Note: the PDK is modified. The flow below ran on IHP SG13G2 with a modified .lib file, in which the cells' delays, pin capacitances and power were randomly rescaled. The results are therefore not those of the original IHP SG13G2. The other PDK files (.lef, .gds, wire RC) are unchanged.

[config.mk]
export PLATFORM = ihp-sg13g2
export DESIGN_NAME = dso_trig_capture
export DESIGN_NICKNAME = d
export VERILOG_FILES = /design/src/rtl/dso_trig_capture.sv
export SDC_FILE = /design/constraint.sdc
export NUM_CORES = 1
export LEC_CHECK = 0
export ABC_AREA = 1
export ABC_CLOCK_PERIOD_IN_PS = 3750
export BUFFER_PORTS_ARGS = -buffer_cell sg13g2_buf_1
export CORE_MARGIN = 22
export CORE_UTILIZATION = 35
export DETAILED_ROUTE_END_ITERATION = 6
export GPL_TIMING_DRIVEN = 0
export LIB_FILES = /design/modified/sg13g2_stdcell_typ_1p20V_25C.lib
export PLACE_DENSITY = 0.62
export SETUP_SLACK_MARGIN = 0.4
export SLEW_MARGIN = 0
export SYNTH_ARGS = -nofsm -noshare
export SYNTH_HDL_FRONTEND = slang
export SYNTH_SLANG_ARGS = --single-unit
export TNS_END_PERCENT = 20
[constraint.sdc]
create_clock -name clk_cnt -period 3.75 [get_ports clk_cnt]
set_clock_uncertainty 0.2 [all_clocks]
set_input_delay 0.1875 -clock clk_cnt [delete_from_list [all_inputs] [get_ports clk_cnt]]
set_output_delay 0.1875 -clock clk_cnt [all_outputs]
set_load 0.05 [all_outputs]
[src/rtl/dso_trig_capture.sv]
// dso_trig_capture: circular-buffer write-address and trigger controller for the DSO sample RAM.
// Define DSO_AUTO_TRIG_EN to add the auto-trigger timeout (trig_forced is otherwise tied low).
module dso_trig_capture #(
  parameter int AW = 9,
  parameter int TO_W = 16,
  parameter int AUTO_TO = 65535
) (
  input  logic          clk_cnt,
  input  logic          rst,
  input  logic          arm,
  input  logic          abort,
  input  logic          cont,
  input  logic          edge_sel,
  input  logic          auto_en,
  input  logic [AW-1:0] pre_len,
  input  logic          trig_in,
  output logic [AW-1:0] wraddr,
  output logic          wr_en,
  output logic [AW-1:0] start_addr,
  output logic [AW-1:0] trig_addr,
  output logic          done,
  output logic          cnt_irq,
  output logic          trig_forced
);
  typedef enum logic [2:0] {IDLE, PRE, WAIT, POST, DONE} state_t;
  localparam logic [AW-1:0] P_MAX = '1;
  state_t state, nxt;
  logic [AW-1:0] p;
  logic [2:0] sync;
  logic irq_q, trig_edge, forced, trig, start;
  // sync[1] is the synchronised pin, sync[2] its previous value
  assign trig_edge = edge_sel ? (sync[2] & ~sync[1]) : (~sync[2] & sync[1]);
  assign trig = state == WAIT && (trig_edge || forced);
  assign start = !abort && ((state == IDLE && arm) || (state == DONE && (arm || cont)));
  always_ff @(posedge clk_cnt or posedge rst)
    if (rst) state <= IDLE;
    else state <= nxt;
  always_comb begin
    nxt = state;
    case (state)
      IDLE, DONE: nxt = start ? (pre_len == '0 ? WAIT : PRE) : state;
      PRE:        nxt = wraddr == p - AW'(1) ? WAIT : PRE;
      WAIT:       nxt = trig ? (p == P_MAX ? DONE : POST) : WAIT;
      POST:       nxt = wraddr == start_addr - AW'(1) ? DONE : POST;
      default:    nxt = IDLE;
    endcase
    if (abort) nxt = IDLE;
  end
  always_comb begin
    wr_en = state == PRE || state == WAIT || state == POST;
    done = state == DONE;
    cnt_irq = irq_q;
  end
  always_ff @(posedge clk_cnt or posedge rst)
    if (rst) begin
      sync <= '0;
      wraddr <= '0;
      p <= '0;
      start_addr <= '0;
      trig_addr <= '0;
      irq_q <= 1'b0;
    end else begin
      sync <= {sync[1:0], trig_in};
      irq_q <= nxt == DONE && state != DONE;
      if (start) begin
        wraddr <= '0;
        p <= pre_len;
      end else if (wr_en && !abort) wraddr <= wraddr + AW'(1);
      // the oldest sample sits p writes before the trigger sample
      if (trig && !abort) begin
        trig_addr <= wraddr;
        start_addr <= wraddr - p;
      end
    end
`ifdef DSO_AUTO_TRIG_EN
  logic [TO_W-1:0] to_cnt;
  assign forced = auto_en && to_cnt == TO_W'(AUTO_TO) && !trig_edge;
  always_ff @(posedge clk_cnt or posedge rst)
    if (rst) begin
      to_cnt <= '0;
      trig_forced <= 1'b0;
    end else begin
      if (state != WAIT) to_cnt <= '0;
      else if (auto_en) to_cnt <= to_cnt + TO_W'(1);
      if (start) trig_forced <= 1'b0;
      else if (trig && !abort) trig_forced <= forced;
    end
`else
  logic [TO_W:0] unused_cfg;
  assign unused_cfg = {auto_en, TO_W'(AUTO_TO)};
  assign forced = 1'b0;
  assign trig_forced = 1'b0;
`endif
endmodule

[ihp-sg13g2_excerpts/config.mk]
# From ihp-sg13g2/config.mk (excerpt)
# A value set with ?= is a default, which the design's own settings replace.
export DONT_USE_CELLS += \
sg13g2_lgcp_1 \
sg13g2_sighold \
sg13g2_slgcp_1 \
sg13g2_dfrbp_2
export CORE_MARGIN ?= 17.5
export PLACE_DENSITY ?= 0.65
export MIN_ROUTING_LAYER    ?= Metal2
export MAX_ROUTING_LAYER    ?= Metal5
[ihp-sg13g2_excerpts/tech.lef]
# From ihp-sg13g2/lef/sg13g2_tech.lef (excerpt)
LAYER Metal1
  TYPE ROUTING ;
  DIRECTION HORIZONTAL ;
  PITCH 0.42 ;
  WIDTH 0.16 ;
END Metal1
LAYER Metal2
  TYPE ROUTING ;
  DIRECTION VERTICAL ;
  PITCH 0.48 ;
  WIDTH 0.20 ;
END Metal2
LAYER Metal3
  TYPE ROUTING ;
  DIRECTION HORIZONTAL ;
  PITCH 0.42 ;
  WIDTH 0.20 ;
END Metal3
LAYER Metal4
  TYPE ROUTING ;
  DIRECTION VERTICAL ;
  PITCH 0.48 ;
  WIDTH 0.20 ;
END Metal4
LAYER Metal5
  TYPE ROUTING ;
  DIRECTION HORIZONTAL ;
  PITCH 0.42 ;
  WIDTH 0.20 ;
END Metal5
# From ihp-sg13g2/lef/sg13g2_stdcell.lef (excerpt)
SITE CoreSite
  CLASS CORE ;
  SIZE 0.48 BY 3.78 ;
END CoreSite
[ihp-sg13g2_excerpts/setRC.tcl]
# From ihp-sg13g2/setRC.tcl (excerpt)
# Resistance in kohm and capacitance in pF, per um of wire. Final timing uses extracted values instead.
set_layer_rc -layer Metal2 -resistance 2.53519E-03 -capacitance 1.69121E-04
set_layer_rc -layer Metal3 -resistance 1.54329E-03 -capacitance 1.82832E-04
set_layer_rc -layer Metal4 -resistance 6.31424E-04 -capacitance 1.66454E-04
set_layer_rc -layer Metal5 -resistance 6.84051E-04 -capacitance 8.57431E-05
set_wire_rc -signal -resistance 2.07259E-03 -capacitance 1.73072E-04
set_wire_rc -clock -resistance 2.48603E-03 -capacitance 1.44812E-04
[ihp-sg13g2_excerpts/modified/cells.lib]
/* modified .lib (not the original values) */
/* An excerpt, not the whole library; the values are the modified ones that the flow read. It holds,
   for a selection of cell families, the type with the most instances after synthesis of the first
   run. It also covers part of the worst setup path after synthesis of the first run. Delay tables
   are given for some arcs of that path, cut to the rows and columns near its slews and loads. Of an
   arc's conditions, only those that set its delay on the path are kept. The other tables are
   samples, cut to their first index points. Other cells, attributes and tables are omitted. */
/* /design/modified/sg13g2_stdcell_typ_1p20V_25C.lib (modified) */
library (sg13g2_stdcell_typ_1p20V_25C) {
  delay_model : table_lookup;
  capacitive_load_unit (1,pf);
  leakage_power_unit : "1pW";
  time_unit : "1ns";
  voltage_unit : "1V";
  input_threshold_pct_fall : 50;
  input_threshold_pct_rise : 50;
  nom_voltage : 1.2;
  output_threshold_pct_fall : 50;
  output_threshold_pct_rise : 50;
  slew_lower_threshold_pct_fall : 20;
  slew_lower_threshold_pct_rise : 20;
  slew_upper_threshold_pct_fall : 80;
  slew_upper_threshold_pct_rise : 80;
  power_lut_template (POWER_7x7ds1) {
    variable_1 : input_transition_time;
    variable_2 : total_output_net_capacitance;
  }
  lu_table_template (TIMING_DELAY_7x7ds1) {
    variable_1 : input_net_transition;
    variable_2 : total_output_net_capacitance;
  }
  power_lut_template (passive_POWER_7x1ds1) {
    variable_1 : input_transition_time;
  }
  cell (sg13g2_a21oi_1) {
    area : 9.072;
    cell_leakage_power : 62.9624;
    pin (Y) {
      direction : "output";
      function : "!((A1*A2)+B1)";
      max_capacitance : 0.3;
      internal_power () {
        related_pin : "B1";
        rise_power (POWER_7x7ds1) {
          index_1 ("0.0186, 0.0966, 0.174");
          index_2 ("0.001, 0.0234, 0.039");
          values ( \
            "0.00277802, 0.0033323, 0.00328117", \
            "0.00270439, 0.00302401, 0.00308351", \
            "0.00289515, 0.00292918, 0.00300289" \
          );
        }
      }
    }
    pin (A1) {
      direction : "input";
      capacitance : 0.00349615;
      rise_capacitance : 0.00346367;
      fall_capacitance : 0.00352863;
    }
    pin (A2) {
      direction : "input";
      capacitance : 0.00353741;
      rise_capacitance : 0.00359115;
      fall_capacitance : 0.00348367;
    }
    pin (B1) {
      direction : "input";
      capacitance : 0.00333882;
      rise_capacitance : 0.00342061;
      fall_capacitance : 0.00325704;
    }
  }
  cell (sg13g2_a22oi_1) {
    area : 10.8486;
    pin (Y) {
      direction : "output";
      function : "!((A1*A2)+(B1*B2))";
      max_capacitance : 0.3;
      timing () {
        related_pin : "A1";
        timing_sense : negative_unate;
        timing_type : combinational;
        when : "(A2 * B1)";
        cell_fall (TIMING_DELAY_7x7ds1) {
          index_1 ("0.0186, 0.0966");
          index_2 ("0.001, 0.0234, 0.039");
          values ( \
            "0.039595, 0.124306, 0.181427", \
            "0.0677167, 0.161721, 0.219212" \
          );
        }
      }
    }
    pin (A1) {
      direction : "input";
      capacitance : 0.00360019;
      rise_capacitance : 0.00357346;
      fall_capacitance : 0.00362691;
    }
    pin (A2) {
      direction : "input";
      capacitance : 0.003591;
      rise_capacitance : 0.00365059;
      fall_capacitance : 0.00353142;
    }
    pin (B1) {
      direction : "input";
      capacitance : 0.00352393;
      rise_capacitance : 0.00368306;
      fall_capacitance : 0.00336481;
    }
    pin (B2) {
      direction : "input";
      capacitance : 0.00349785;
      rise_capacitance : 0.0035714;
      fall_capacitance : 0.00342432;
    }
  }
  cell (sg13g2_and3_1) {
    area : 12.7008;
    cell_leakage_power : 124.663;
    pin (X) {
      direction : "output";
      function : "(A*B*C)";
      max_capacitance : 0.3;
      timing () {
        related_pin : "A";
        timing_sense : positive_unate;
        timing_type : combinational;
        cell_rise (TIMING_DELAY_7x7ds1) {
          index_1 ("0.0186, 0.0966");
          index_2 ("0.001, 0.0234");
          values ( \
            "0.0863044, 0.158888", \
            "0.116832, 0.189905" \
          );
        }
      }
    }
    pin (A) {
      direction : "input";
      capacitance : 0.00271322;
      rise_capacitance : 0.0027056;
      fall_capacitance : 0.00272083;
    }
    pin (B) {
      direction : "input";
      capacitance : 0.00269042;
      rise_capacitance : 0.00273549;
      fall_capacitance : 0.00264535;
    }
    pin (C) {
      direction : "input";
      capacitance : 0.00269905;
      rise_capacitance : 0.00275697;
      fall_capacitance : 0.00264113;
    }
  }
  cell (sg13g2_buf_8) {
    area : 23.5872;
    cell_leakage_power : 505.664;
    pin (X) {
      direction : "output";
      function : "A";
      max_capacitance : 2.4;
      timing () {
        related_pin : "A";
        timing_sense : positive_unate;
        timing_type : combinational;
        cell_rise (TIMING_DELAY_7x7ds1) {
          index_1 ("0.0186, 0.0966, 0.174");
          index_2 ("0.001, 0.1872");
          values ( \
            "0.0810121, 0.186631", \
            "0.135834, 0.243158", \
            "0.1715, 0.281671" \
          );
        }
      }
    }
    pin (A) {
      direction : "input";
      capacitance : 0.00942236;
      rise_capacitance : 0.00957974;
      fall_capacitance : 0.00926499;
    }
  }
  cell (sg13g2_dfrbpq_1) {
    area : 48.9888;
    cell_leakage_power : 382.887;
    pin (Q) {
      direction : "output";
      function : "IQ";
      max_capacitance : 0.3;
      timing () {
        related_pin : "CLK";
        timing_sense : non_unate;
        timing_type : rising_edge;
        cell_rise (TIMING_DELAY_7x7ds1) {
          index_1 ("0.0186, 0.0966");
          index_2 ("0.0648, 0.108");
          values ( \
            "0.306435, 0.415218", \
            "0.340928, 0.449783" \
          );
        }
      }
    }
    pin (CLK) {
      direction : "input";
      capacitance : 0.00307434;
      rise_capacitance : 0.00329598;
      fall_capacitance : 0.00281577;
      internal_power () {
        rise_power (passive_POWER_7x1ds1) {
          index_1 ("0.0186, 0.0966");
          values ( \
            "0.0140294, 0.0135388" \
          );
        }
      }
    }
    pin (D) {
      direction : "input";
      capacitance : 0.00157578;
      rise_capacitance : 0.00156458;
      fall_capacitance : 0.00158699;
    }
    pin (RESET_B) {
      direction : "input";
      capacitance : 0.00564619;
      rise_capacitance : 0.00565721;
      fall_capacitance : 0.005637;
    }
    ff (IQ,IQN) {
      clear : "RESET_B'";
      clocked_on : "CLK";
      next_state : "D";
    }
  }
  cell (sg13g2_inv_1) {
    area : 5.4432;
    cell_leakage_power : 40.322;
    pin (Y) {
      direction : "output";
      function : "!(A)";
      max_capacitance : 0.3;
    }
    pin (A) {
      direction : "input";
      capacitance : 0.00275275;
      rise_capacitance : 0.00280243;
      fall_capacitance : 0.00270308;
    }
  }
  cell (sg13g2_inv_2) {
    area : 7.2576;
    pin (Y) {
      direction : "output";
      function : "!(A)";
      max_capacitance : 0.6;
      timing () {
        related_pin : "A";
        timing_sense : negative_unate;
        timing_type : combinational;
        cell_fall (TIMING_DELAY_7x7ds1) {
          index_1 ("0.174, 0.3294");
          index_2 ("0.001, 0.0468, 0.078");
          values ( \
            "0.0438214, 0.154214, 0.199524", \
            "0.0550115, 0.205914, 0.264193" \
          );
        }
      }
    }
    pin (A) {
      direction : "input";
      capacitance : 0.00544788;
      rise_capacitance : 0.00554534;
      fall_capacitance : 0.00535042;
    }
  }
  cell (sg13g2_nand2_1) {
    area : 7.2576;
    cell_leakage_power : 55.247;
    pin (Y) {
      direction : "output";
      function : "!(A*B)";
      max_capacitance : 0.3;
    }
    pin (A) {
      direction : "input";
      capacitance : 0.00360741;
      rise_capacitance : 0.00365955;
      fall_capacitance : 0.00355528;
    }
    pin (B) {
      direction : "input";
      capacitance : 0.00372265;
      rise_capacitance : 0.00387004;
      fall_capacitance : 0.00357525;
    }
  }
  cell (sg13g2_nand4_1) {
    area : 10.8864;
    pin (Y) {
      direction : "output";
      function : "!(A*B*C*D)";
      max_capacitance : 0.3;
      timing () {
        related_pin : "A";
        timing_sense : negative_unate;
        timing_type : combinational;
        cell_fall (TIMING_DELAY_7x7ds1) {
          index_1 ("0.0966, 0.174");
          index_2 ("0.001, 0.0234");
          values ( \
            "0.092445, 0.299146", \
            "0.11289, 0.336047" \
          );
        }
      }
    }
    pin (A) {
      direction : "input";
      capacitance : 0.00358879;
      rise_capacitance : 0.00362809;
      fall_capacitance : 0.00354947;
    }
    pin (B) {
      direction : "input";
      capacitance : 0.00376292;
      rise_capacitance : 0.00388373;
      fall_capacitance : 0.00364211;
    }
    pin (C) {
      direction : "input";
      capacitance : 0.00378634;
      rise_capacitance : 0.00392303;
      fall_capacitance : 0.00364965;
    }
    pin (D) {
      direction : "input";
      capacitance : 0.00374917;
      rise_capacitance : 0.00390159;
      fall_capacitance : 0.00359677;
    }
  }
  cell (sg13g2_nor2_1) {
    area : 7.2576;
    cell_leakage_power : 101.167;
    pin (Y) {
      direction : "output";
      function : "!(A+B)";
      max_capacitance : 0.3;
      timing () {
        related_pin : "A";
        timing_sense : negative_unate;
        timing_type : combinational;
        cell_fall (TIMING_DELAY_7x7ds1) {
          index_1 ("0.0186, 0.0966");
          index_2 ("0.001, 0.0234");
          values ( \
            "0.0276617, 0.0843255", \
            "0.0565804, 0.135572" \
          );
        }
      }
      internal_power () {
        related_pin : "B";
        rise_power (POWER_7x7ds1) {
          index_1 ("0.0186, 0.0966");
          index_2 ("0.001, 0.0234");
          values ( \
            "0.00287702, 0.00341514", \
            "0.00276958, 0.0030889" \
          );
        }
      }
    }
    pin (A) {
      direction : "input";
      capacitance : 0.00316231;
      rise_capacitance : 0.00313267;
      fall_capacitance : 0.00319195;
    }
    pin (B) {
      direction : "input";
      capacitance : 0.00303582;
      rise_capacitance : 0.00311248;
      fall_capacitance : 0.00295915;
    }
  }
  cell (sg13g2_nor2_2) {
    area : 10.8864;
    pin (Y) {
      direction : "output";
      function : "!(A+B)";
      max_capacitance : 0.3;
      timing () {
        related_pin : "B";
        timing_sense : negative_unate;
        timing_type : combinational;
        cell_rise (TIMING_DELAY_7x7ds1) {
          index_1 ("0.0186, 0.0966");
          index_2 ("0.001, 0.0234, 0.039");
          values ( \
            "0.034167, 0.109249, 0.159473", \
            "0.0567434, 0.146566, 0.197918" \
          );
        }
      }
    }
    pin (A) {
      direction : "input";
      capacitance : 0.00603545;
      rise_capacitance : 0.0059879;
      fall_capacitance : 0.006083;
    }
    pin (B) {
      direction : "input";
      capacitance : 0.00582849;
      rise_capacitance : 0.00598116;
      fall_capacitance : 0.00567581;
    }
  }
  cell (sg13g2_nor2b_1) {
    area : 9.072;
    pin (Y) {
      direction : "output";
      function : "!(A+!B_N)";
      max_capacitance : 0.3;
      timing () {
        related_pin : "A";
        timing_sense : negative_unate;
        timing_type : combinational;
        cell_fall (TIMING_DELAY_7x7ds1) {
          index_1 ("0.0966, 0.174");
          index_2 ("0.001, 0.0234, 0.039");
          values ( \
            "0.0473871, 0.131767, 0.173011", \
            "0.0599294, 0.169565, 0.21799" \
          );
        }
      }
    }
    pin (A) {
      direction : "input";
      capacitance : 0.00304042;
      rise_capacitance : 0.00311728;
      fall_capacitance : 0.00296356;
    }
    pin (B_N) {
      direction : "input";
      capacitance : 0.00235657;
      rise_capacitance : 0.00238798;
      fall_capacitance : 0.00232517;
    }
  }
  cell (sg13g2_o21ai_1) {
    area : 9.072;
    cell_leakage_power : 79.7832;
    pin (Y) {
      direction : "output";
      function : "!((A1+A2)*B1)";
      max_capacitance : 0.3;
      timing () {
        related_pin : "A1";
        timing_sense : negative_unate;
        timing_type : combinational;
        cell_rise (TIMING_DELAY_7x7ds1) {
          index_1 ("0.0186, 0.0966");
          index_2 ("0.001, 0.0234, 0.039");
          values ( \
            "0.0949149, 0.31755, 0.469997", \
            "0.135395, 0.363565, 0.516414" \
          );
        }
      }
    }
    pin (A1) {
      direction : "input";
      capacitance : 0.00441673;
      rise_capacitance : 0.00453808;
      fall_capacitance : 0.00429539;
    }
    pin (A2) {
      direction : "input";
      capacitance : 0.00437619;
      rise_capacitance : 0.00462108;
      fall_capacitance : 0.00413129;
    }
    pin (B1) {
      direction : "input";
      capacitance : 0.00420462;
      rise_capacitance : 0.0043225;
      fall_capacitance : 0.00408673;
    }
  }
  cell (sg13g2_tielo) {
    area : 7.2576;
    cell_leakage_power : 31.8164;
    pin (L_LO) {
      direction : "output";
      function : "0";
    }
  }
  cell (sg13g2_xnor2_1) {
    area : 14.5152;
    cell_leakage_power : 132.442;
    pin (Y) {
      direction : "output";
      function : "!(A^B)";
      max_capacitance : 0.3;
      timing () {
        related_pin : "A";
        timing_sense : non_unate;
        timing_type : combinational;
        cell_rise (TIMING_DELAY_7x7ds1) {
          index_1 ("0.0186, 0.0966, 0.174");
          index_2 ("0.001, 0.0234");
          values ( \
            "0.0772425, 0.264709", \
            "0.116352, 0.310388", \
            "0.140647, 0.349841" \
          );
        }
      }
    }
    pin (A) {
      direction : "input";
      capacitance : 0.00590288;
      rise_capacitance : 0.00593773;
      fall_capacitance : 0.00586803;
    }
    pin (B) {
      direction : "input";
      capacitance : 0.00534273;
      rise_capacitance : 0.00536509;
      fall_capacitance : 0.00532036;
    }
  }
}
Results with the modified .lib:
* Use of the excerpt's cells after synthesis of the first run
** Cells by type
- nor2_1 :: number 72, total area 522.5 um2
- inv_1 :: number 44, total area 239.5 um2
- dfrbpq_1 :: number 43, total area 2106.5 um2
- a21oi_1 :: number 41, total area 372.0 um2
- xnor2_1 :: number 13, total area 188.7 um2
- nor2_2 :: number 10, total area 108.9 um2
- nor2b_1 :: number 10, total area 90.7 um2
- inv_2 :: number 10, total area 72.6 um2
- a22oi_1 :: number 6, total area 65.1 um2
- nand2_1 :: number 6, total area 43.5 um2
- buf_8 :: number 3, total area 70.8 um2
- nand4_1 :: number 3, total area 32.7 um2
- o21ai_1 :: number 2, total area 18.1 um2
- and3_1 :: number 1, total area 12.7 um2
- tielo :: number 1, total area 7.3 um2
- types not in the excerpt (16) :: number 55, total area 676.8 um2
- all cells :: number 320, total area 4628.3 um2

* Cell delays on the worst setup path before layout of the first run
Ideal clock, no wire load.
** Start of the path
- Path type :: reg-to-reg
- Launch clock arrival :: 0.0000 ns
** Arc by arc
- dfrbpq_1 :: pins CLK to Q, transitions rise to rise, slew at the input 0.0000 ns, load capacitance 0.0678 pF, cell delay 0.3056 ns, arrival at the output 0.3056 ns
- inv_2 :: pins A to Y, transitions rise to fall, slew at the input 0.2556 ns, load capacitance 0.0184 pF, cell delay 0.0999 ns, arrival at the output 0.4055 ns
- nor2_2 :: pins B to Y, transitions fall to rise, slew at the input 0.0742 ns, load capacitance 0.0098 pF, cell delay 0.0840 ns, arrival at the output 0.4895 ns
- nor2_1 :: pins A to Y, transitions rise to fall, slew at the input 0.0738 ns, load capacitance 0.0192 pF, cell delay 0.1071 ns, arrival at the output 0.5966 ns
- nor2b_1 :: pins A to Y, transitions fall to rise, slew at the input 0.0853 ns, load capacitance 0.0036 pF, cell delay 0.0785 ns, arrival at the output 0.6752 ns
- a22oi_1 :: pins A1 to Y, transitions rise to fall, slew at the input 0.0672 ns, load capacitance 0.0028 pF, cell delay 0.0646 ns, arrival at the output 0.7398 ns
- nor4_1 :: pins D to Y, transitions fall to rise, slew at the input 0.0600 ns, load capacitance 0.0036 pF, cell delay 0.1275 ns, arrival at the output 0.8673 ns
- nand4_1 :: pins A to Y, transitions rise to fall, slew at the input 0.1398 ns, load capacitance 0.0056 pF, cell delay 0.1478 ns, arrival at the output 1.0151 ns
- nor4_2 :: pins D to Y, transitions fall to rise, slew at the input 0.1274 ns, load capacitance 0.0066 pF, cell delay 0.1409 ns, arrival at the output 1.1560 ns
- nor2b_1 :: pins A to Y, transitions rise to fall, slew at the input 0.1413 ns, load capacitance 0.0057 pF, cell delay 0.0756 ns, arrival at the output 1.2316 ns
- nor2b_2 :: pins A to Y, transitions fall to rise, slew at the input 0.0523 ns, load capacitance 0.0035 pF, cell delay 0.0520 ns, arrival at the output 1.2836 ns
- a21oi_1 :: pins A1 to Y, transitions rise to fall, slew at the input 0.0429 ns, load capacitance 0.0016 pF, cell delay 0.0455 ns, arrival at the output 1.3291 ns
** At the end point
- Data arrival time :: 1.3291 ns
- Data required time :: 3.4392 ns
- Setup slack :: 2.1101 ns

Results with the modified .lib:
==> results.md, run 1 <==
- Die area: 25300 µm²
- Commonest cells after routing, fill and taps aside: nor2_1 (72), buf_1 (60), inv_1 (44), dfrbpq_1 (43), a21oi_1 (41)
- Post-Route Setup TNS: 0 ns
- Total power draw: 1.29 mW
- Hold_sp: sync[1]
- Core Region: between 10000 and 15000 µm²
- Synthesized instance count: 320
- Max-slew violations: 0
- CTS tree: built
- Leakage: roughly 290 nW
- Max-cap violations: 0
- Vias per std cell: between 5 and 6
- Inst Count DP: around 380
- FF+latch area: 2110 µm²
- Setup CP Type: reg -> reg
- Clock sinks: 43
- First-pass GRT wire length: around 14000 µm
- Grt total ovfl: 0
- Row count: 30
- Number of synthesized register bits: 43
- Layout Cells excl Fill: about 400
- Number of CTS-inserted buffers: 9
- Pin count of the biggest net entering global routing: 9
- CP Data Required Time: about 3.8 ns
- Worst VDD drop: 2170 µV
- Tap cells: 0
- Io pins: 48
- Average instance area after synthesis: 14.5 µm²
- Clock Latency Late Sink: 0.37 ns
- DRT Wirelength: 9180 µm
- Metal2 WL: between 4000 and 5000 µm
- Internal Power: 1.04 mW
- Fin nets: 417
- Hpwl dp: 7490 µm
- Final core occ: 41.6%
- Hold crit path type: reg -> reg
- Crit Path Max Fanout: 8
- RSZ-0062 raised after global routing: false
- # fillers: roughly 840
- Critical path arrival: 2.39 ns
- Chip height: 159 µm
- CP most frequent cell: buf_1
- Register area share after synthesis: between 40% and 50%
- Metal4 WL: 102 µm
- Final Cycle Share: 62.3%
- Critical-path cell list: nor3_1, inv_1, nor3_2, nor2b_1, buf_4, buf_1, buf_8, buf_1, nor2_1, a21oi_1
- Fmax: 0.428 GHz
- Commonest non-fill, non-tap cell in the layout: nor2_1
- Final WS setup: around 1.4 ns
- Tmin final: 2.34 ns
- Pre-CTS WS: 1.42 ns
- Setup crit end kind: flip-flop
- First-pass DRT Iterations: 4
- Slew HR: 85.2%
- Status: complete, no violations
- Mapped Area: 4630 µm²
- Final hold vios: 0
- Reg2Reg Launch Point: state[2]
- Routed WL per cell: 22.8 µm
- IO Port Bufs: 45
- Startpoint Class: flip-flop
- DR DRC count: 0
- Post-route ant nets: 0
- Endpoints failing setup: 0
- Hold path cells: 0
- Starting density of the core: 35.6%
- Initial antenna violation count: 0
- Aggregate global-route resource usage: slightly above 5%
- Area growth, synth to finish: 17.0%
- Clock Tree Buf Depth: 2
- Sw frac: 19.3%
- Area occupied by multi-input gates: 2080 µm²
- CP startpoint: state[2]
- Clk root buf: buf_4
- Metal3 WL: roughly 4200 µm
- Die Wd: 159 µm
- Worst Max-Slew Pin Slew: 0.371 ns
- Worst path slowest cell: buf_1
- Switching power: 0.249 mW
- # diodes: 0
- Top layer in use: Metal4
- P per Cell Area: 239 nW/µm²
- Pins over their fanout limit: 0
- Vias in the first global route: 2299
- Placer Congestion: 0.503
- Clock Power Share: 18.8%
- Combinational power share: 15.5%
- Synth Net Count: 337
- Synth warn: 1
- Clk pin slew, worst setup/hold paths: 0.07 ns
- Slowest Stage Delay on Critical Path: 0.31 ns
- CTS H-tree lvls: 3
- Yosys cell types: 31
- Initial DRC count: between 60 and 70
- Seq pwr share: 65.7%
- Share of layout cells above drive strength 1: 15.4%
- DR vias: 2197
- R2R depth: 10
==> through the flow <==
| stage | area (µm²) | hold slack, ns |
|---|---|---|
| after floorplan | 4630 | -0.0329 |
| after global placement | 4960 | -0.0315 |
| after detailed placement | 5040 | -0.0321 |
| after CTS | 5410 | 0.00373 |
| after global routing | 5410 | 0.0216 |
| final | 5410 | 0.000912 |
==> cell type report <==
cell class / instances / share of cell area (%)
Sequential cell: 43 / 38.9
Multi-Input combinational cell: 214 / 38.5
Timing Repair Buffer: 69 / 11.3
Inverter: 55 / 5.97
Clock buffer: 14 / 3.25
Buffer: 7 / 1.98
Tie cell: 1 / 0.134
==> worst max-delay path, delay by kind of cell (launching register included) <==
kind,cells,cell delay [ns]
buffers and inverters,5,1.09
and+or+nand+nor,4,0.63
AOI/OAI and AO/OA,1,0.06
DFF,1,0.24
==> cells by family (layout without fill, tap and decap cells) <==
kind of cell / after synthesis / in the layout / synth area share (%)
AO/OA/AOI/OAI: 56 / 56 / 12.0
other: 1 / 1 / 0.157
XOR/XNOR: 18 / 18 / 5.65
flip-flops: 43 / 43 / 45.5
buffers and inverters: 62 / 145 / 9.29
AND/OR/NAND/NOR: 140 / 140 / 27.4
==> final timing paths <==
check | end | slack [ns]
worst min register to register | sync[2] | 0.0009
worst min-delay path | sync[2] | 0.0009
max in group asynchronous | p[3] | 2.58
worst max-delay path | start_addr[1] | 1.41
worst max register to register | start_addr[1] | 1.41
min in group asynchronous | trig_addr[7] | 0.25
==> registers in the layout, summed over array words and instances, names as in the netlist <==
register / count
cnt_irq: 1
p: 9
start_addr: 9
state: 3
sync: 3
trig_addr: 9
wraddr: 9
==> synth_stat cells <==
library cell / number / area, µm²
nor2_1: 72 / 523
inv_1: 44 / 240
dfrbpq_1: 43 / 2110
a21oi_1: 41 / 372
xnor2_1: 13 / 189
inv_2: 10 / 72.6
nor2_2: 10 / 109
nor2b_1: 10 / 90.7
nor3_1: 10 / 90.7
nor3_2: 7 / 114
a21oi_2: 6 / 87.1
a22oi_1: 6 / 65.1
nand2_1: 6 / 43.5
nand2_2: 5 / 54.4
xor2_1: 5 / 72.6
nand2b_1: 4 / 36.3
buf_1: 3 / 21.8
buf_8: 3 / 70.8
nand3_1: 3 / 27.2
nand4_1: 3 / 32.7
nor4_1: 3 / 32.7
nor4_2: 3 / 65.3
o21ai_1: 2 / 18.1
a21o_1: 1 / 12.7
and2_1: 1 / 9.07
and3_1: 1 / 12.7
buf_4: 1 / 14.5
inv_4: 1 / 10.9
nand2b_2: 1 / 14.5
nor2b_2: 1 / 12.7
tielo: 1 / 7.26
==> metal layers <==
metal   track usage [%]  vias to the layer above
Metal1                -                     1218
Metal2             12.4                      945
Metal3             8.31                       34
Metal4                0                        0
Metal5                0                        -
==> power by group through the flow <==
stage                     combinational, mW  sequential (mW)  clock [mW]
after floorplan                       0.131            0.882           0
after global placement                0.186            0.866           0
after detailed placement              0.192            0.866           0
after CTS                             0.202            0.850       0.250
after global routing                  0.219            0.852       0.267
final                                 0.200            0.850       0.243
==> timing repair <==
| item | 4_1_cts | 5_1_grt |
|---|---|---|
| hold buffers | 12 | 0 |
| hold endpoints to repair | 15 | 0 |
| setup buffers | 0 | 0 |
| resized for setup | 0 | 0 |
(Power assumes the default switching activity.)
==> inputs of run 2 (changes only) <==
--- a/config.mk
+++ b/config.mk
@@ -6,14 +6,14 @@
 export NUM_CORES = 1
 export LEC_CHECK = 0
 export ABC_AREA = 1
-export ABC_CLOCK_PERIOD_IN_PS = 3750
+export ABC_CLOCK_PERIOD_IN_PS = 2100
 export BUFFER_PORTS_ARGS = -buffer_cell sg13g2_buf_1
 export CORE_MARGIN = 22
 export CORE_UTILIZATION = 35
 export DETAILED_ROUTE_END_ITERATION = 6
 export GPL_TIMING_DRIVEN = 0
 export LIB_FILES = /design/modified/sg13g2_stdcell_typ_1p20V_25C.lib
-export PLACE_DENSITY = 0.62
+export PLACE_DENSITY = 0.64
 export SETUP_SLACK_MARGIN = 0.4
 export SLEW_MARGIN = 0
 export SYNTH_ARGS = -nofsm -noshare
==> constraint.sdc (replaced) <==
create_clock -name clk_cnt -period 2.1 [get_ports clk_cnt]
set_clock_uncertainty 0.2 [all_clocks]
set_input_delay 0.105 -clock clk_cnt [delete_from_list [all_inputs] [get_ports clk_cnt]]
set_output_delay 0.105 -clock clk_cnt [all_outputs]
set_load 0.05 [all_outputs]
Results with the modified .lib:
==> results.md, run 2 (synthesis results as in run 1) <==
- Final hold vios: 0
- Hold crit path type: reg -> reg
- Setup crit end kind: flip-flop
- Cell Area, Placed: 5040 µm²
- Tmin final: 1.77 ns
- Worst VDD drop: roughly 3000 µV
- FF+latch area: between 2000 and 2500 µm²
- Max-cap violations: 0
- Final instance area: 5680 µm²
- Clock sinks: between 40 and 50
- Startpoint Class: flip-flop
- Routed WL per cell: ~23 µm
- Commonest cells after routing, fill and taps aside: buf_1 (72), nor2_1 (70), inv_1 (43), a21oi_1 (40), dfrbpq_1 (37)
- Max-slew violations: 0
- CTS tree: built
- Leakage: 285 nW
- Commonest non-fill, non-tap cell in the layout: buf_1
- R2R depth: 11
- Slew HR: a little under nine tenths
- Crit Path Max Fanout: 4
- Post-route ant nets: 0
- Pre-CTS WS: -0.266 ns
- # diodes: 0
- Clock Tree Buf Depth: 2
- Status: complete, no violations
- Starting density of the core: 35.6%
- CP endpoint: cnt_irq
- Initial DRC count: 65
- Final core occ: a little over two fifths
- Io pins: 48
- Clk root buf: buf_4
- # fillers: 811
- DRT Wirelength: 9590 µm
- Grt total ovfl: 0
- Pins over their fanout limit: 0
- Hpwl dp: 7580 µm
- Pin count of the biggest net entering global routing: 9
- Clk pin slew, worst setup/hold paths: 0.07 ns
- Clock Latency Late Sink: 0.37 ns
- Chip height: roughly 160 µm
- Reg2Reg Launch Point: start_addr[1]
- Critical path arrival: 1.82 ns
- Share of layout cells above drive strength 1: 18.6%
- Aggregate global-route resource usage: 5.33%
- Die area: roughly 25000 µm²
- Fin nets: 438
- Area growth, synth to finish: 22.7%
- Vias in the first global route: approximately 2400
- Layout Cells excl Fill: 424
- CP startpoint: start_addr[1]
- Placer Congestion: 0.506
- Setup CP Type: reg -> reg
- Number of CTS-inserted buffers: 9
- Core Region: 13000 µm²
- Inst Count DP: 377
- CTS H-tree lvls: 3
- Reg2Reg Setup Slack: 0.33 ns
- IO Port Bufs: 45
- P per Cell Area: between 400 and 500 nW/µm²
- DR DRC count: 0
- First-pass DRT Iterations: 4
- Die Wd: approximately 160 µm
- Fmax: 0.565 GHz
- DR vias: 2341
- CP Data Required Time: roughly 2.2 ns
- Worst Max-Slew Pin Slew: 0.374 ns
- First-pass GRT wire length: approximately 15000 µm
- Total power draw: 2.34 mW
- Initial antenna violation count: 0
- Endpoints failing setup: 0
- RSZ-0062 raised after global routing: true
- Final WS setup: roughly 0.33 ns
- Area occupied by multi-input gates: 2100 µm²
- Tap cells: 0
- Worst R2R End: cnt_irq
- Vias per std cell: approximately 5.5
- Final Cycle Share: 84.3%
- Row count: 30
run 2: changes by cell type in the layout (fill, tap and decap cells not counted), moves of 3 or more:
cell,change
dlygate4sd3_1,+3
buf_1,+12
dfrbpq_2,+6
dfrbpq_1,-6
run 2: power breakdown:
part	switching, mW	internal [mW]
clock	0.200	0.238
combinational	0.216	0.162
sequential	0.0422	1.48
total	0.458	1.88
run 2: what timing repair did:
action / in CTS / in global routing
setup endpoints to repair: 29 / 34
hold endpoints to repair: 17 / 0
pin swaps: 7 / 11
resized for setup: 17 / 5
hold buffers: 15 / 0
setup buffers: 5 / 13
run 2: layout make-up:
class                           count  share of cell area [%]
Multi-Input combinational cell    214                    37.1
Buffer                              7                    1.89
Clock buffer                       14                    3.10
Inverter                           55                    5.72
Timing Repair Buffer               90                    14.8
Tie cell                            1                   0.128
Sequential cell                    43                    37.3
run 2: how the worst min path moves through the flow:
stage	start	depth (start not counted)	slack, ns	endpoint
detailed placement	sync[0]	0	-0.03	sync[1]
global route	sync[1]	0	0.02	sync[2]
finish	sync[1]	0	0.01	sync[2]
global placement	sync[0]	0	-0.03	sync[1]
floorplan	trig_in	0	-0.07	sync[0]
CTS	abort	4	0.002	p[3]
run 2: through the flow:
stage / hold slack, ns / TNS (ns)
after detailed placement: -0.0302 / -3.32
after floorplan: -0.0657 / 0
final: 0.0114 / 0
after global routing: 0.0229 / 0
after global placement: -0.0318 / 0
after CTS: 0.00216 / 0
run 2: per-layer routing:
metal   GRT usage [%]  up-vias  wire length [µm]
Metal5              0        -                10
Metal3           8.89       53              4380
Metal2           12.7     1033              4890
Metal1              -     1252                 -
Metal4          0.196        3               316
run 2: worst max-delay path: stages, from the launching register on:
cell and delay (ns):
dfrbpq_2 0.20, nor3_2 0.17, nand2b_2 0.11, nor2_2 0.11
inv_2 0.06, buf_1 0.11, nor2_2 0.10, nor2_2 0.06
a21o_1 0.11, nor4_2 0.24, a21oi_2 0.13, nor3_2 0.08
==> inputs of run 3 (changes only) <==
--- a/config.mk
+++ b/config.mk
@@ -6,7 +6,7 @@
 export NUM_CORES = 1
 export LEC_CHECK = 0
 export ABC_AREA = 1
-export ABC_CLOCK_PERIOD_IN_PS = 2100
+export ABC_CLOCK_PERIOD_IN_PS = 1600
 export BUFFER_PORTS_ARGS = -buffer_cell sg13g2_buf_1
 export CORE_MARGIN = 22
 export CORE_UTILIZATION = 35
==> constraint.sdc (replaced) <==
create_clock -name clk_cnt -period 1.6 [get_ports clk_cnt]
set_clock_uncertainty 0.2 [all_clocks]
set_input_delay 0.08 -clock clk_cnt [delete_from_list [all_inputs] [get_ports clk_cnt]]
set_output_delay 0.08 -clock clk_cnt [all_outputs]
set_load 0.05 [all_outputs]
Results with the modified .lib:
==> results.md, run 3 (synthesis results as in run 1) <==
- Crit Path Max Fanout: 4
- Clock sinks: 43
- CP bufs+invs: 1
- Worst hold slack: about 0.0014 ns
- First-pass DRT Iterations: 4
- Row count: 30
- Grt total ovfl: 0
- Post-route ant nets: 0
- Hpwl dp: 7550 µm
- Worst Max-Slew Pin Slew: 0.360 ns
- Final hold vios: 0
- Final Cycle Share: 109%
- Max-slew violations: 0
- Fin nets: about 460
- Aggregate global-route resource usage: 5.43%
- Die Wd: 159 µm
- Initial DRC count: 109
- Hold crit path type: in -> reg
- Slew HR: a little under nine tenths
- Status: finished, violations left
- Tap cells: 0
- Failing checks: setup timing
- First-pass GRT wire length: ~16000 µm
- Top delay family on crit path: simple AND/OR/NAND/NOR gates
- CP Data Required Time: 1.65 ns
- Die area: 25300 µm²
- Vias in the first global route: 2404
- Area growth, synth to finish: 36.0%
- Worst VDD drop: 4170 µV
- Endpoints failing setup: 9
- CP most frequent cell: nor3_2
- Setup crit end kind: flip-flop
- IO Port Bufs: 45
- Commonest cells after routing, fill and taps aside: buf_1 (70), nor2_1 (55), inv_1 (38), a21oi_1 (34)
- Max-cap violations: 0
- # diodes: 0
- Share of layout cells above drive strength 1: 32.3%
- Hold path cells: 8
- Number of CTS-inserted buffers: 9
- Core Region: 13000 µm²
- Tmin final: 1.75 ns
- Startpoint Class: flip-flop
- Area occupied by multi-input gates: 2210 µm²
- Slowest Stage Delay on Critical Path: 0.25 ns
- RSZ-0062 raised after global routing: true
- Critical-path cell list: nor3_2, nand2b_2, nor2_2, inv_2, nand2_2, xnor2_1, nand4_1, nor4_2, a21oi_2, nor3_2
- Pins over their fanout limit: 0
- Initial antenna violation count: 0
- Clk root buf: buf_4
- Layout Cells excl Fill: 446
- CTS H-tree lvls: 3
- Worst path depth: 10
- DR vias: roughly 2400
- Pin count of the biggest net entering global routing: 9
- Placer Congestion: 0.509
- Worst path slowest cell: nor4_2
- Io pins: 48
- Inst Count DP: 379
- Setup CP Type: reg -> reg
- Vias per std cell: 5.44
- Clock Latency Late Sink: 0.37 ns
- Chip height: 159 µm
- Clk pin slew, worst setup/hold paths: 0.07 ns
- P per Cell Area: 502 nW/µm²
- Leakage: 276 nW
- Routed WL per cell: 22.9 µm
- Final WS setup: -0.146 ns
- Clock Tree Buf Depth: 2
- Commonest non-fill, non-tap cell in the layout: buf_1
- R2R depth: 10
- # fillers: 790
- Starting density of the core: 35.6%
- DRT Wirelength: 10200 µm
- Critical path arrival: 1.79 ns
- FF+latch area: between 2000 and 2500 µm²
- Fmax: 0.573 GHz
- CTS tree: built
- DR DRC count: 0
[run 3: worst paths after layout]
path | start | endpoint | slack, ns
min reg2reg | sync[1] | sync[2] | 0.01
max in group asynchronous | rst | start_addr[4] | 0.50
min | pre_len[2] | state[1] | 0.001
max | start_addr[2] | cnt_irq | -0.15
max reg2reg | start_addr[2] | cnt_irq | -0.15
min in group asynchronous | rst | trig_addr[8] | 0.06
[run 3: area by class of cell]
| class | count | share of cell area [%] |
|---|---|---|
| Timing Repair Buffer | 111 | 19.8 |
| Sequential cell | 43 | 33.9 |
| Tie cell | 1 | 0.115 |
| Clock buffer | 15 | 2.91 |
| Multi-Input combinational cell | 214 | 35.1 |
| Buffer | 7 | 2.59 |
| Inverter | 55 | 5.59 |
[run 3: power breakdown]
group / switching, mW / total (mW) / internal (mW)
combinational: 0.302 / 0.565 / 0.263
sequential: 0.0539 / 2.00 / 1.95
clock: 0.273 / 0.594 / 0.321
[run 3: layer usage]
metal	routed length, µm	track usage, %	vias to the layer above
Metal5	45	0	-
Metal2	5560	13.4	1067
Metal1	-	-	1304
Metal3	4440	8.73	53
Metal4	194	0.143	4
[run 3: through the flow]
stage	power (mW)	setup slack, ns	instance area (µm²)	setup TNS (ns)	utilization (%)
2_1_floorplan	2.39	0.0598	4690	0	-
4_1_cts	3.10	-0.136	5900	-0.558	45.4
6_report	3.16	-0.146	6300	-0.563	48.4
3_3_place_gp	2.48	-0.167	5020	-5.28	38.5
5_1_grt	3.26	-0.257	6300	-2.30	48.4
3_5_place_dp	2.49	-0.665	5120	-11.79	39.3
[run 3: repair_timing]
item / CTS / global route
endpoints found under the setup margin: 67 / 65
hold endpoints to repair: 17 / 2
pin swaps: 11 / 10
gates resized for setup: 49 / 41
hold buffers: 14 / 1
setup buffers: 12 / 26
[run 3: worst min-delay path, cell delays in order]
cell     delay, ns
buf_1         0.07
inv_1         0.05
nand3_1       0.07
nor4_1        0.07
a22oi_1       0.08
inv_1         0.04
a21oi_1       0.04
a21oi_1       0.06
